**src/rtl/sdram_port_arbiter_pkg.sv**
```systemverilog
// Shared types for the SDRAM port arbiter: FSM states, grant encoding and
// the user-address field widths also used by the SDRAM controller.
package sdram_arb_pkg;

  localparam int unsigned BANK_W = 2;
  localparam int unsigned ROW_W  = 13;
  localparam int unsigned COL_W  = 9;
  localparam int unsigned ADDR_W = BANK_W + ROW_W + COL_W;
  localparam int unsigned WORD_W = 16;

  typedef enum logic [1:0] {
    ST_IDLE,
    ST_ISSUE,
    ST_WAIT_ACC,
    ST_WAIT_DONE
  } arb_state_t;

  typedef enum logic [1:0] {
    GNT_NONE,
    GNT_VID,
    GNT_UART
  } arb_gnt_t;

  // Command latched for the controller; held from ISSUE until the next grant.
  typedef struct packed {
    logic              rw;
    logic [ADDR_W-1:0] addr;
    logic [WORD_W-1:0] wdata;
  } mem_cmd_t;

endpackage

```
**src/rtl/sdram_port_arbiter_if.sv**
```systemverilog
// Client and controller-facing signals of the SDRAM port arbiter.
interface sdram_port_arbiter_if;
  import sdram_arb_pkg::*;

  logic              vid_req;
  logic [ADDR_W-1:0] vid_addr;
  logic              vid_ack;
  logic [WORD_W-1:0] vid_rdata;
  logic              vid_rvalid;
  logic              uart_req;
  logic [ADDR_W-1:0] uart_addr;
  logic [WORD_W-1:0] uart_wdata;
  logic              uart_ack;
  logic              arb_err;
  logic              mem_enable;
  logic              mem_rw;
  logic [ADDR_W-1:0] mem_addr;
  logic [WORD_W-1:0] mem_wdata;
  logic              mem_busy;
  logic              mem_valid;
  logic [WORD_W-1:0] mem_rdata;

  // Arbiter side.
  modport slave (
    input  vid_req, vid_addr, uart_req, uart_addr, uart_wdata,
           mem_busy, mem_valid, mem_rdata,
    output vid_ack, vid_rdata, vid_rvalid, uart_ack, arb_err,
           mem_enable, mem_rw, mem_addr, mem_wdata
  );

  // Clients plus controller side.
  modport master (
    output vid_req, vid_addr, uart_req, uart_addr, uart_wdata,
           mem_busy, mem_valid, mem_rdata,
    input  vid_ack, vid_rdata, vid_rvalid, uart_ack, arb_err,
           mem_enable, mem_rw, mem_addr, mem_wdata
  );

endinterface

```
**src/rtl/sdram_arb_priority.sv**
```systemverilog
// Winner select: video has fixed priority unless UART has waited a full video run.
module sdram_arb_priority
  import sdram_arb_pkg::*;
(
  input  logic     vid_req,
  input  logic     uart_req,
  input  logic     run_sat,
  output arb_gnt_t gnt_c
);

  always_comb begin
    gnt_c = GNT_NONE;
    if (vid_req && !(uart_req && run_sat)) begin
      gnt_c = GNT_VID;
    end else if (uart_req) begin
      gnt_c = GNT_UART;
    end
  end

endmodule

```
**src/rtl/sdram_port_arbiter.sv**
```systemverilog
// Shares the SDRAM controller user port between the video burst-read client and
// the UART single-write client, with a starvation limit on consecutive video grants.
module sdram_port_arbiter
  import sdram_arb_pkg::*;
#(
  parameter int unsigned ReadBurstLength = 8,
  parameter int unsigned MaxVideoRun     = 4,
  parameter int unsigned AcceptTimeout   = 4
) (
  input  logic                  CLK,
  input  logic                  RST,
  sdram_port_arbiter_if.slave   bus
);

  localparam int unsigned BEAT_W = $clog2(ReadBurstLength + 1);
  localparam int unsigned RUN_W  = $clog2(MaxVideoRun + 1);
  localparam int unsigned TMO_W  = $clog2(AcceptTimeout + 1);

  arb_state_t        state_q, state_d;
  arb_gnt_t          gnt_q, gnt_d;
  mem_cmd_t          cmd_q, cmd_d;
  logic              mem_enable_q, mem_enable_d;
  logic              vid_ack_q, vid_ack_d;
  logic              uart_ack_q, uart_ack_d;
  logic              vid_rvalid_q, vid_rvalid_d;
  logic [WORD_W-1:0] vid_rdata_q, vid_rdata_d;
  logic              arb_err_q, arb_err_d;
  logic [RUN_W-1:0]  run_q, run_d;
  logic [BEAT_W-1:0] beat_q, beat_d;
  logic [TMO_W-1:0]  tmo_q, tmo_d;

  arb_gnt_t win_c;
  logic     run_sat_c;
  logic     vid_active_c;

  assign run_sat_c    = (run_q == RUN_W'(MaxVideoRun));
  assign vid_active_c = (gnt_q == GNT_VID) && (state_q != ST_IDLE);

  sdram_arb_priority u_priority (
    .vid_req  (bus.vid_req),
    .uart_req (bus.uart_req),
    .run_sat  (run_sat_c),
    .gnt_c    (win_c)
  );

  always_comb begin
    state_d      = state_q;
    gnt_d        = gnt_q;
    cmd_d        = cmd_q;
    mem_enable_d = 1'b0;
    vid_ack_d    = 1'b0;
    uart_ack_d   = 1'b0;
    vid_rvalid_d = 1'b0;
    vid_rdata_d  = vid_rdata_q;
    arb_err_d    = arb_err_q;
    run_d        = run_q;
    beat_d       = beat_q;
    tmo_d        = tmo_q;

    // Read beats are only forwarded while a video command owns the controller.
    if (vid_active_c && bus.mem_valid) begin
      vid_rvalid_d = 1'b1;
      vid_rdata_d  = bus.mem_rdata;
      if (beat_q != BEAT_W'(ReadBurstLength)) begin
        beat_d = beat_q + 1'b1;
      end
    end

    case (state_q)
      ST_IDLE: begin
        if (!bus.mem_busy && (win_c != GNT_NONE)) begin
          gnt_d        = win_c;
          beat_d       = '0;
          mem_enable_d = 1'b1;
          state_d      = ST_ISSUE;
          if (win_c == GNT_VID) begin
            cmd_d.rw    = 1'b1;
            cmd_d.addr  = bus.vid_addr;
            cmd_d.wdata = '0;
          end else begin
            cmd_d.rw    = 1'b0;
            cmd_d.addr  = bus.uart_addr;
            cmd_d.wdata = bus.uart_wdata;
          end
        end
      end
      ST_ISSUE: begin
        tmo_d   = '0;
        state_d = ST_WAIT_ACC;
      end
      ST_WAIT_ACC: begin
        if (bus.mem_busy) begin
          vid_ack_d  = (gnt_q == GNT_VID);
          uart_ack_d = (gnt_q == GNT_UART);
          state_d    = ST_WAIT_DONE;
        end else if (tmo_q == TMO_W'(AcceptTimeout - 1)) begin
          // Controller never took the command: flag it and let IDLE re-arbitrate.
          arb_err_d = 1'b1;
          gnt_d     = GNT_NONE;
          state_d   = ST_IDLE;
        end else begin
          tmo_d = tmo_q + 1'b1;
        end
      end
      ST_WAIT_DONE: begin
        if (!bus.mem_busy &&
            ((gnt_q != GNT_VID) || (beat_q == BEAT_W'(ReadBurstLength)))) begin
          gnt_d   = GNT_NONE;
          state_d = ST_IDLE;
        end
      end
      default: begin
        state_d = ST_IDLE;
      end
    endcase

    // Count consecutive video wins only while UART is actually waiting.
    if (!bus.uart_req || uart_ack_d) begin
      run_d = '0;
    end else if (vid_ack_d && !run_sat_c) begin
      run_d = run_q + 1'b1;
    end
  end

  always_ff @(posedge CLK or negedge RST) begin
    if (!RST) begin
      state_q      <= ST_IDLE;
      gnt_q        <= GNT_NONE;
      cmd_q        <= '0;
      mem_enable_q <= 1'b0;
      vid_ack_q    <= 1'b0;
      uart_ack_q   <= 1'b0;
      vid_rvalid_q <= 1'b0;
      vid_rdata_q  <= '0;
      arb_err_q    <= 1'b0;
      run_q        <= '0;
      beat_q       <= '0;
      tmo_q        <= '0;
    end else begin
      state_q      <= state_d;
      gnt_q        <= gnt_d;
      cmd_q        <= cmd_d;
      mem_enable_q <= mem_enable_d;
      vid_ack_q    <= vid_ack_d;
      uart_ack_q   <= uart_ack_d;
      vid_rvalid_q <= vid_rvalid_d;
      vid_rdata_q  <= vid_rdata_d;
      arb_err_q    <= arb_err_d;
      run_q        <= run_d;
      beat_q       <= beat_d;
      tmo_q        <= tmo_d;
    end
  end

  assign bus.mem_enable = mem_enable_q;
  assign bus.mem_rw     = cmd_q.rw;
  assign bus.mem_addr   = cmd_q.addr;
  assign bus.mem_wdata  = cmd_q.wdata;
  assign bus.vid_ack    = vid_ack_q;
  assign bus.uart_ack   = uart_ack_q;
  assign bus.vid_rvalid = vid_rvalid_q;
  assign bus.vid_rdata  = vid_rdata_q;
  assign bus.arb_err    = arb_err_q;

endmodule

```
**src/flat_wrapper.sv**
```systemverilog
// flat-port wrapper written by rule: the top's interface ports become plain ports
module sdram_port_arbiter_flat import sdram_arb_pkg::*;
#(
  parameter int unsigned ReadBurstLength = 8,
  parameter int unsigned MaxVideoRun     = 4,
  parameter int unsigned AcceptTimeout   = 4
)
  (CLK, RST, bus_vid_req, bus_vid_addr, bus_uart_req, bus_uart_addr, bus_uart_wdata, bus_mem_busy, bus_mem_valid, bus_mem_rdata, bus_vid_ack, bus_vid_rdata, bus_vid_rvalid, bus_uart_ack, bus_arb_err, bus_mem_enable, bus_mem_rw, bus_mem_addr, bus_mem_wdata);
  sdram_port_arbiter_if bus_i ();
  input  logic CLK;
  input  logic RST;
  input wire logic [$bits(bus_i.vid_req)-1:0] bus_vid_req;
  input wire logic [$bits(bus_i.vid_addr)-1:0] bus_vid_addr;
  input wire logic [$bits(bus_i.uart_req)-1:0] bus_uart_req;
  input wire logic [$bits(bus_i.uart_addr)-1:0] bus_uart_addr;
  input wire logic [$bits(bus_i.uart_wdata)-1:0] bus_uart_wdata;
  input wire logic [$bits(bus_i.mem_busy)-1:0] bus_mem_busy;
  input wire logic [$bits(bus_i.mem_valid)-1:0] bus_mem_valid;
  input wire logic [$bits(bus_i.mem_rdata)-1:0] bus_mem_rdata;
  output wire logic [$bits(bus_i.vid_ack)-1:0] bus_vid_ack;
  output wire logic [$bits(bus_i.vid_rdata)-1:0] bus_vid_rdata;
  output wire logic [$bits(bus_i.vid_rvalid)-1:0] bus_vid_rvalid;
  output wire logic [$bits(bus_i.uart_ack)-1:0] bus_uart_ack;
  output wire logic [$bits(bus_i.arb_err)-1:0] bus_arb_err;
  output wire logic [$bits(bus_i.mem_enable)-1:0] bus_mem_enable;
  output wire logic [$bits(bus_i.mem_rw)-1:0] bus_mem_rw;
  output wire logic [$bits(bus_i.mem_addr)-1:0] bus_mem_addr;
  output wire logic [$bits(bus_i.mem_wdata)-1:0] bus_mem_wdata;
  assign bus_i.vid_req = bus_vid_req;
  assign bus_i.vid_addr = bus_vid_addr;
  assign bus_i.uart_req = bus_uart_req;
  assign bus_i.uart_addr = bus_uart_addr;
  assign bus_i.uart_wdata = bus_uart_wdata;
  assign bus_i.mem_busy = bus_mem_busy;
  assign bus_i.mem_valid = bus_mem_valid;
  assign bus_i.mem_rdata = bus_mem_rdata;
  assign bus_vid_ack = bus_i.vid_ack;
  assign bus_vid_rdata = bus_i.vid_rdata;
  assign bus_vid_rvalid = bus_i.vid_rvalid;
  assign bus_uart_ack = bus_i.uart_ack;
  assign bus_arb_err = bus_i.arb_err;
  assign bus_mem_enable = bus_i.mem_enable;
  assign bus_mem_rw = bus_i.mem_rw;
  assign bus_mem_addr = bus_i.mem_addr;
  assign bus_mem_wdata = bus_i.mem_wdata;
  sdram_port_arbiter #(.ReadBurstLength(ReadBurstLength), .MaxVideoRun(MaxVideoRun), .AcceptTimeout(AcceptTimeout)) u_core (.CLK(CLK), .RST(RST), .bus(bus_i));
endmodule
```
**config.mk**
```make
export PLATFORM = ihp-sg13g2
export DESIGN_NAME = sdram_port_arbiter_flat
export DESIGN_NICKNAME = d
export VERILOG_FILES = /design/src/rtl/sdram_port_arbiter_pkg.sv /design/src/rtl/sdram_port_arbiter_if.sv /design/src/rtl/sdram_arb_priority.sv /design/src/rtl/sdram_port_arbiter.sv /design/src/flat_wrapper.sv
export SDC_FILE = /design/constraint.sdc
export NUM_CORES = 1
export LEC_CHECK = 0
export BUFFER_PORTS_ARGS = -buffer_cell sg13g2_buf_4
export CORE_UTILIZATION = 50
export CTS_BUF_LIST = sg13g2_buf_8
export DETAILED_ROUTE_END_ITERATION = 7
export PLACE_DENSITY = 0.94
export SLEW_MARGIN = 20
export SYNTH_ARGS = -nofsm -noshare
export SYNTH_HDL_FRONTEND = slang
export SYNTH_SLANG_ARGS = --single-unit
```
**constraint.sdc**
```tcl
create_clock -name CLK -period 1.2 [get_ports CLK]
set_clock_uncertainty 0.05 [all_clocks]
set_input_delay 0.12 -clock CLK [delete_from_list [all_inputs] [get_ports CLK]]
set_output_delay 0.12 -clock CLK [all_outputs]
set_load 0.02 [all_outputs]
```
Word-level counts from Yosys, hierarchy flattened
Index checks and enable logic that the tools add are counted.

Input port bits: 86. Register bits after elaboration: 76. Word-level logic and storage cells: 86.

Mux-type cells: 27. Bitwise operators: 1. Equal/unequal tests: 17. Reductions and logical operators: 24. Add/sub/neg operators: 3.

Operators with widths (number): 41-bit two-way mux (1); 2-bit two-way mux (8); 4-bit two-way mux (4); 3-bit two-way mux (4); 3-bit AND reduction (3); 2-bit by 1-bit != test with 1-bit output (second input constant) (4); 2-bit case mux with 4 select lines (1); 2-bit nonzero test (4); 1-bit logical AND (7); 1-bit two-way mux (7); 3-bit by 1-bit adder with 3-bit output (second input constant) (2); 2-bit by 1-bit equality test with 1-bit output (second input constant) (3); 2-bit equality test (second input constant) (3); 2-bit case mux with 3 select lines (1); 3-bit case mux with 2 select lines (1); 5-bit AND reduction (1); 4-bit by 1-bit adder with 4-bit output (second input constant) (1); 4-bit equality test (second input constant) (1); 1-bit logical NOT (4); 2-bit != test (second input constant) (2); 4-bit != test (second input constant) (1); 3-bit by 2-bit equality test with 1-bit output (second input constant) (1); 3-bit equality test (second input constant) (1); 3-bit by 2-bit != test with 1-bit output (second input constant) (1); other kinds (5) (6).

Logic depth before layout (Yosys ltp)
Gate-level depths: netlist (run 1).

Word-level depth: 9. Depth in mapped cells: 9.

Modules after synthesis
A second synthesis (run 1) with hierarchy kept.

Cells, all modules: 291. Area total of the unflattened synthesis: 6295.9 um^2.

By module, submodules not included: sdram_port_arbiter (area an instance 6263.3 um^2, seq. area each 3723.1 um^2, instances 1, cells an instance 287); sdram_arb_priority (area an instance 32.7 um^2, seq. area each 0.0 um^2, instances 1, cells an instance 4).

Worst setup path after synthesis (run 1)
No wires, ideal clock.

Kind: flip-flop to flip-flop. Start: register u_core.run_q[1]. End: register u_core.cmd_q (netlist bit u_core.bus.mem_addr[10]). Stages on the path, launching flop included: 7. Buffers on the path: 2. Required time: 1028 ps. Data arrival time: 887 ps. Path slack: 141 ps. Cells stage by stage: dfrbpq_1 > nand2b_1 > o21ai_1 > buf_2 > buf_8 > mux2_1 > mux2_1.

Cells in the longest elaborated chain, start to end: 8. Elaborated cells between the ends (all ways): 10. Classes of those cells: 2 x eq/ne; 2 x mux; 6 x reduce/logical.

RTL lines: start: declaration (RTL line sdram_port_arbiter.sv:28) `logic [RUN_W-1:0] run_q, run_d;`; start signal: assignment (RTL line sdram_port_arbiter.sv:149) `run_q <= run_d;`; 3-bit equality test (*) (RTL line sdram_port_arbiter.sv:36) `assign run_sat_c = (run_q == RUN_W'(MaxVideoRun));`; 1-bit logical AND (*) (RTL line sdram_arb_priority.sv:13) `if (vid_req && !(uart_req && run_sat)) begin`; 1-bit logical NOT (*) (RTL line sdram_arb_priority.sv:13); 1-bit logical AND (*) (RTL line sdram_arb_priority.sv:13); 2-bit two-way mux (*) (RTL line sdram_arb_priority.sv:13); 2-bit nonzero test (RTL line sdram_port_arbiter.sv:71) `if (!bus.mem_busy && (win_c != GNT_NONE)) begin`; 1-bit logical AND (RTL line sdram_port_arbiter.sv:71); 2-bit AND reduction (no line); end signal: assignment (RTL line sdram_port_arbiter.sv:142) `cmd_q <= cmd_d;`; end: declaration (RTL line sdram_port_arbiter.sv:21) `mem_cmd_t cmd_q, cmd_d;`.

Mark *: on every way between the ends. The rest lies on a longest branch, timed or not. A chain may end at the register's enable or synchronous reset.

Worst setup path in the final report (run 1)
Start: register u_core.run_q[0]. End: register u_core.cmd_q (netlist bit u_core.bus.mem_wdata[0]).

The elaborated chain is that of the path after synthesis.

==> results of run 1 <==
[cell usage after synthesis (5+ instances only)]
library cell   n  area share, %
a21o_1        17            3.5
and2_1        19            2.8
dfrbpq_1      76             61
inv_1          8           0.71
mux2_1        65             19
nand2_1        7           0.83
nand2b_1       6           0.89
nor2_1        12            1.4
nor3_1         8            1.2
o21ai_1        8            1.2
xnor2_1        5            1.2
[state kept, by name, indices dropped and copies added, names as in the netlist, 2 cells and up]
name	flops
u_core.beat_q	4
u_core.tmo_q	3
u_core.bus.vid_rdata	16
u_core.gnt_q	2
u_core.bus.mem_wdata	16
u_core.run_q	3
u_core.bus.mem_addr	24
u_core.state_q	2
[cell families after synthesis]
family / after synthesis
AOI/OAI and AO/OA: 32
xor gates and xnor gates: 5
buffers and inverters: 23
DFF: 76
muxes: 65
and+or+nand+nor: 62
[worst max path at each step]
stage / from / end / slack, ns
global route: u_core.run_q[0] / u_core.bus.mem_addr[21] / -0.07
CTS: u_core.run_q[1] / u_core.bus.mem_wdata[9] / -0.001
detailed placement: bus_mem_busy / u_core.bus.mem_wdata[10] / -0.07
floorplan: u_core.run_q[1] / u_core.bus.mem_addr[10] / 0.14
global placement: u_core.state_q[1] / u_core.bus.vid_rdata[5] / 0.04
finish: u_core.run_q[0] / u_core.bus.mem_wdata[0] / -0.03
[area by class of cell]
class,instances,share of cell area (%)
flip-flops and latches,76,41.0
inverters,9,0.598
repair buffers,198,29.8
clock buffers,17,4.41
clock inverters,4,0.239
multi-input cells,164,24.0
[layer usage]
| layer | vias to the layer above | global-route usage [%] | share of wire, % |
|---|---|---|---|
| Metal5 | - | 0 | 0 |
| Metal4 | 0 | 0 | 5.4 |
| Metal3 | 114 | 12.6 | 38 |
| Metal2 | 1250 | 25.5 | 56 |
| Metal1 | 1380 | - | - |
[timing repair]
item,in CTS,in global routing
pin swaps,2,3
setup buffers,7,6
gates resized for setup,3,17
endpoints found under the setup margin,28,37
[power by group]
| group | internal [W] | switching, W |
|---|---|---|
| logic | 0.00173 | 0.00136 |
| registers | 0.00484 | 0.000398 |
| clock network | 0.00104 | 0.000660 |
| total | 0.00760 | 0.00242 |
[metrics by stage]
stage,instances,hold slack [ns],area (um2),worst slack [ns]
detailed placement,434,0.232,8420,-0.0678
finish,468,0.0330,9100,-0.0265
global placement,434,0.219,8420,0.0450
global route,468,0.0172,9100,-0.0700
floorplan,263,0.167,6140,0.141
CTS,462,0.0199,8920,-0.000971
==> impl_metrics.toml, run 1 <==
[detailed_routing]
finalWirelength_um = 14900
dr.first_iter.drc_count = 158
drc_errors = 0
wl_metal3_um = 5690
first_pass_iters = 4
routedWlPerCell_um = 31.9
vias = 2744
avgViaCountPerCell = 5.86
wirelength_metal2_um = 8420
ant_nets = 0
wl_metal4_um = 809

[sta]
setup_viol = 15
drv_fanout = 1
finalCriticalPeriod_ns = 1.23
finalMaxSlewViolations = 0
setup_tns_ns = -0.154
fmax_mhz = 815
rsz0062_at_grt = "true"
hold_viol = 0
tightest_slew_ns = 0.228
setup_ws_ns = -0.0265
max_slew_margin_pct = 90.9
fin_crit_sh_pct = 102

[worst_setup_path]
r2r_slack_ns = -0.03
crit_buf_inv = 2
start_kind = "flop"
slowest_stage = "dfrbpq_1"
criticalPathCategory = "reg2reg"
endpoint_kind = "flop"
path_cells = "nand2b_1 -> o21ai_1 -> buf_4 -> and2_2 -> buf_8 -> a21o_1"
cp_data_required_time_ns = 1.25
path_depth = 6
path_delay_family = "simple AND/OR/NAND/NOR gates"
crit_path_max_incr_delay_ns = 0.20
worst_r2r_startpoint = "u_core.run_q[0]"
cp.arrival_ns = 1.27
rr_worst_depth = 6
crit_fanout = 8
r2r-end = "u_core.bus.mem_wdata[0]"

[die]
design.die.area_um2 = 21300
die_x_um = 146
fp.dieH_um = 146
ios = 148
tap_cells = 0
initial_utilization_pct = 52.5
row_count = 28
core-area_um2 = 11700

[power_and_ir_drop]
finalPower_w = 0.0100
p_per_area_nw_per_um2 = 1100
vdd_drop_max_uv = 23600
leakagePower_nw = 261

[status]
violations = "max-fanout violations, negative setup slack"
status = "finished, violations left"

[finish]
drive_gt1_share_pct = 41.2
num_antenna_cells = 0
layout.core_utilization_pct = 77.9
multiInputGateArea_um2 = 2180
final_cell_mix = "buf_4, dfrbpq_1, mux2_1"
nFillCells = 404
final_nets = 552
final-seq-area_um2 = 3730
area_delta_synth_final_pct = 48.3
mostFrequentLayoutCell = "buf_4"

[synth]
synth_ff_type = "dfrbpq_1"
ys_warn_count = 1
muxShareOfSynthArea_pct = 19.2
synth.avg_cell_area_um2 = 23.3
seq_area_frac_synth_pct = 60.7
ys_ff_latch = 76
synth_compound_area_share_pct = 5.94
synth_cell_types = 26
synth-xor-area-share_pct = 1.18
syn_nets = 349
postSynthCellCount = 263
synth.cell_area_um2 = 6140
synth-simple-area-share_pct = 8.78
synth_comb_area_leader = "multiplexers"

[placement]
dp_hpwl_um = 11400
routabilityCongestion = 0.538
port-buffer-count = 147

[worst_hold_path]
min_path_type = "in2reg"
hold_depth = 2
min_to = "u_core.bus.mem_wdata[12]"
hold_start = "bus_uart_wdata[12]"

[grt]
antenna_found_initial = 0
grt_max_degree = 17
grt_pass1_vias = 2786
track_usage_pct = 9.12
overflow = 0
grt_pass1_wl_um = 21300

[cts]
cts-root-buf = "buf_8"
cts_sinks = 76
htreeDepth = 4
clk_latency_ns = 0.22
numCtsBuffers = 17
clk_path_buf_depth = 2
cts_tree = "done"
cts-hold-fix-buffers = 0
clkSlewWorstSetupHoldPaths_ns = 0.03

[flow_run]
cap_violations = 0
(Power assumes the default switching activity.)
==> run 2, diff against run 1 <==
SETUP_SLACK_MARGIN = 0.5   (was default)
==> run 2 against run 1 <==
Effect of this change:
- the flow still finishes with violations (max-fanout violations, negative setup slack)
- cell count grew 9.0%
- via count grew 24%
- count of clock-buffer cells in the layout is the same
- critical path depth grew 1
- register-to-register slack lost 0.11 ns
- routed wire length grew 43%
- sequential power grew 7.3%
- highest routed layer is now Metal5
==> impl_metrics.toml, run 2 (same netlist as run 1, synthesis figures left out) <==
[finish]
final_nets = 594
final_cell_mix = "buf_8, buf_4, mux2_1"
multiInputGateArea_um2 = 2280
drive_gt1_share_pct = 57.5
nFillCells = 249
area_delta_synth_final_pct = 70.5
final-seq-area_um2 = 3830
num_antenna_cells = 0
largest_reg_flops = 24

[detailed_routing]
vias = 3397
ant_nets = 0
dr.first_iter.drc_count = 335
avgViaCountPerCell = 6.66
routedWlPerCell_um = 42.0
finalWirelength_um = 21400
first_pass_iters = 4
drc_errors = 0

[sta]
tightest_slew_ns = 0.254
hold_viol = 0
setup_tns_ns = -1.62
rsz0062_at_grt = "true"
max_slew_margin_pct = 89.9
setup_ws_ns = -0.133
fmax_mhz = 750
finalCriticalPeriod_ns = 1.33
fin_crit_sh_pct = 111
setup_viol = 41
finalMaxSlewViolations = 0
drv_fanout = 1

[worst_setup_path]
crit_fanout = 8
endpoint_kind = "flop"
slowest_stage = "dfrbpq_2"
crit_buf_inv = 3
cp.arrival_ns = 1.37
criticalPathCategory = "reg2reg"
cp_data_required_time_ns = 1.24
start_kind = "flop"
r2r_slack_ns = -0.13
path_cells = "nand2b_2 -> o21ai_1 -> buf_2 -> buf_16 -> and2_2 -> buf_8 -> a21o_1"
path_delay_family = "buffers and inverters"
crit_path_max_incr_delay_ns = 0.19

[grt]
use_metal4_pct = 0.671
overflow = 0
track_usage_pct = 10.8
metal3_usage_pct = 13.2
gr-max-usage-layer = "Metal2"
grt_util_metal2_pct = 31.7
grt_pass1_vias = 3102
grt_max_degree = 17
grt_pass1_wl_um = 24800
antenna_found_initial = 0

[flow_run]
cap_violations = 0

[power_and_ir_drop]
p_per_area_nw_per_um2 = 1150
vdd_drop_max_uv = 11200
leakagePower_nw = 230

[placement]
dp_hpwl_um = 11300
port-buffer-count = 147
routabilityCongestion = 0.532
place_ws_ns = -0.0141

[cts]
clk_path_buf_depth = 2
cts_tree = "done"
htreeDepth = 4
cts-root-buf = "buf_8"
cts-hold-fix-buffers = 0
clkSlewWorstSetupHoldPaths_ns = 0.03
cts_sinks = 76
numCtsBuffers = 17
clk_latency_ns = 0.23

[status]
violations = "max-fanout violations, negative setup slack"
status = "finished, violations left"

[die]
design.die.area_um2 = 21300
die_x_um = 146
ios = 148
tap_cells = 0
fp.dieH_um = 146
row_count = 28
core-area_um2 = 11700
initial_utilization_pct = 52.5

[worst_hold_path]
min_path_type = "in2reg"
[run 2: per-stage QoR]
stage	cells	hold WS, ns	total power, W	utilization, %	area [um2]
2_1_floorplan	263	0.167	0.00675	-	6280
3_3_place_gp	431	0.224	0.00813	72.2	8440
3_5_place_dp	431	0.231	0.00825	72.2	8440
4_1_cts	479	0.0268	0.0108	83.2	9720
5_1_grt	510	0.0175	0.0124	89.5	10500
6_report	510	0.0355	0.0120	89.5	10500
[run 2: final timing paths]
kind	start	to	cells past startpoint
worst max-delay path	u_core.run_q[1]	u_core.bus.mem_wdata[10]	7
worst min-delay path	bus_mem_rdata[11]	u_core.bus.vid_rdata[11]	2
worst max register to register	u_core.run_q[1]	u_core.bus.mem_wdata[10]	7
worst min register to register	u_core.bus.arb_err	u_core.bus.arb_err	1
max in group asynchronous	RST	u_core.state_q[1]	3
min in group asynchronous	RST	u_core.bus.mem_wdata[1]	1
[run 2: per-layer routing]
layer	up-vias	routed length (um)	part of all wire (%)
Metal5	-	34	0.16
Metal4	3	2440	11
Metal3	248	6970	33
Metal2	1688	12000	56
Metal1	1458	-	-
[run 2: power breakdown]
group | total [W] | internal [W] | switching (W)
Sequential | 0.00562 | 0.00501 | 0.000614
Clock | 0.00178 | 0.00104 | 0.000737
Combinational | 0.00463 | 0.00289 | 0.00174
[run 2: what timing repair did]
action                                  CTS  global route
resized for setup                       105            87
cloned                                    0             0
setup buffers                            27            31
pin swaps                                14             7
endpoints found under the setup margin  110           130
[run 2: area by class of cell]
cell class	count	area share (%)
clock buffer	17	3.83
clock inverter	4	0.208
inverter	9	0.538
multi-input combinational	164	21.7
sequential	76	36.6
timing repair buffer	240	37.0
==> run 3, diff against run 2 <==
CELL_PAD_IN_SITES_DETAIL_PLACEMENT = 1   (was default)
CELL_PAD_IN_SITES_GLOBAL_PLACEMENT = 1   (was default)
CORE_UTILIZATION = 41   (was 50)
PLACE_DENSITY = 0.95   (was 0.94)
SYNTH_HIERARCHICAL = 1   (was default)
==> run 3 against run 2 <==
Effect of this change:
- the run still ends with max-fanout violations, negative setup slack unresolved
- flip-flop and latch count stayed put
- largest power group unchanged
- synthesized cell count increased by 11%
- register-to-register slack worse by 0.20 ns
- core utilization decreased by 14 points
- die area increased by 19%
- total power rose by 8.0%
- cell count grew 11%
- first-iteration DRC count down 27%
- synthesized area is 2.6% higher
- clock power is 4% higher
- non-clock buffer count up 17
- sequential share of layout area fell by 2.5 points
- critical endpoint is now u_core/bus.mem_wdata[3]
==> impl_metrics.toml, run 3 <==
[cts]
numCtsBuffers = 17
clkSlewWorstSetupHoldPaths_ns = 0.03
htreeDepth = 4
cts-root-buf = "buf_8"
cts_tree = "done"
clk_path_buf_depth = 2
clk_latency_ns = 0.23
cts_sinks = 76

[die]
core-area_um2 = 14900
ios = 148
initial_utilization_pct = 42.2
die_x_um = 159
design.die.area_um2 = 25300
tap_cells = 0
fp.dieH_um = 159
row_count = 32

[detailed_routing]
finalWirelength_um = 21400
routedWlPerCell_um = 37.9
first_pass_iters = 4
vias = 3380
avgViaCountPerCell = 5.98
dr.first_iter.drc_count = 245
ant_nets = 0
drc_errors = 0

[finish]
area_delta_synth_final_pct = 78.6
final_nets = 638
num_antenna_cells = 0
largest_reg_flops = 24
final_cell_mix = "buf_8, buf_4, mux2_1"
mostFrequentLayoutCell = "buf_8"
drive_gt1_share_pct = 53.3

[power_and_ir_drop]
finalPower_w = 0.0130
p_per_area_nw_per_um2 = 1160
leakagePower_nw = 312
vdd_drop_max_uv = 42500

[worst_setup_path]
crit_fanout = 7
cp_data_required_time_ns = 1.22
cp.arrival_ns = 1.56
rr_worst_depth = 13
start_kind = "flop"
criticalPathCategory = "reg2reg"
endpoint_kind = "flop"

[synth]
syn_nets = 377
synth_cell_types = 25
yosysMostFrequentCell = "dfrbpq_1"
synth_area_leaders = "dfrbpq_1, mux2_1, o21ai_1"
synth.avg_cell_area_um2 = 21.6
synth.cell_area_um2 = 6300
synth_area_leader_cell = "dfrbpq_1"
ys_warn_count = 5
yosys-top-cells-count = "dfrbpq_1, mux2_1, inv_1"
yosysTopAreaCellShare_pct = 59.1
synth_ff_type = "dfrbpq_1"
ys_ff_latch = 76
postSynthCellCount = 291
seq_area_frac_synth_pct = 59.1

[flow_run]
cap_violations = 0

[grt]
track_usage_pct = 9.28
grt_max_degree = 17
antenna_found_initial = 0
grt_pass1_wl_um = 26100
grt_pass1_vias = 3318
overflow = 0

[sta]
setup_viol = 50
max_slew_margin_pct = 87.8
fin_crit_sh_pct = 128
fmax_mhz = 652
setup_ws_ns = -0.333
holdWs_ns = 0.0208
tightest_slew_ns = 0.307
finalCriticalPeriod_ns = 1.53
finalMaxSlewViolations = 0
hold_viol = 0
rsz0062_at_grt = "true"
drv_fanout = 1

[placement]
place_ws_ns = -0.158
routabilityCongestion = 0.566
port-buffer-count = 147
dp_hpwl_um = 12700

[worst_hold_path]
min_path_type = "in2reg"
hold_depth = 3

[status]
status = "finished, violations left"
violations = "max-fanout violations, negative setup slack"
## run 3: path summary, 6_finish.rpt
path                                           end         startpoint  slack, ns
max                        u_core/bus.mem_wdata[3]    u_core/run_q[2]      -0.33
min                        u_core/bus.mem_wdata[1]  bus_uart_wdata[1]       0.02
max reg2reg                u_core/bus.mem_wdata[3]    u_core/run_q[2]      -0.33
min reg2reg                        u_core/tmo_q[1]    u_core/tmo_q[2]       0.27
max in group asynchronous   u_core/bus.mem_addr[4]                RST       0.53
min in group asynchronous      u_core/bus.uart_ack                RST       0.16
## run 3: cell type report
| type | instances | area [um2] |
|---|---|---|
| timing repair buffer | 257 | 4440 |
| sequential | 76 | 3840 |
| fill | 786 | 3670 |
| multi-input combinational | 171 | 2300 |
| clock buffer | 17 | 401 |
| inverter | 29 | 187 |
| clock inverter | 15 | 81.6 |
## run 3: power breakdown
part / internal [W] / switching [W] / total, W
logic: 0.00336 / 0.00195 / 0.00530
registers: 0.00516 / 0.000674 / 0.00583
clock network: 0.00107 / 0.000787 / 0.00186
## run 3: routing by layer
layer   routed length (um)  GRT usage, %  up-vias
Metal4                 842             0        0
Metal2               13100          26.4     1689
Metal5                   0             0        -
Metal1                   -             -     1594
Metal3                7470          12.4       97
## run 3: kinds of logic after synthesis
kind of cell           share of synthesized area (%)
flip-flops                                      59.1
XOR/XNOR                                        1.15
AND/OR/NAND/NOR                                 9.08
multiplexers                                    19.6
AO/OA/AOI/OAI                                   5.22
buffers and inverters                           5.82
## run 3: what timing repair did
item / in CTS / in global routing
gates resized for setup: 125 / 75
pin swaps: 8 / 18
hold buffers: 1 / 2
endpoints found under the hold margin: 1 / 2
cloned: 0 / 0
setup endpoints to repair: 125 / 128
setup buffers: 17 / 33
## run 3: through the flow
step	TNS (ns)	area [um2]	utilization, %	std cells
CTS	-3.62	10300	69.4	530
finish	-10.39	11200	75.4	565
floorplan	-0.487	6520	-	291
detailed placement	-4.33	8930	59.9	480
global route	-14.49	11200	75.4	565
global placement	-1.64	8930	59.9	480
## run 3: critical path: stages (launching register included)
cell	delay, ns
dfrbpq_2	0.19
inv_2	0.04
nor3_2	0.11
buf_1	0.10
buf_2	0.07
a21oi_2	0.08
or2_1	0.15
nand3_1	0.06
buf_4	0.12
inv_8	0.04
buf_16	0.08
buf_8	0.07
buf_1	0.07
o21ai_1	0.15
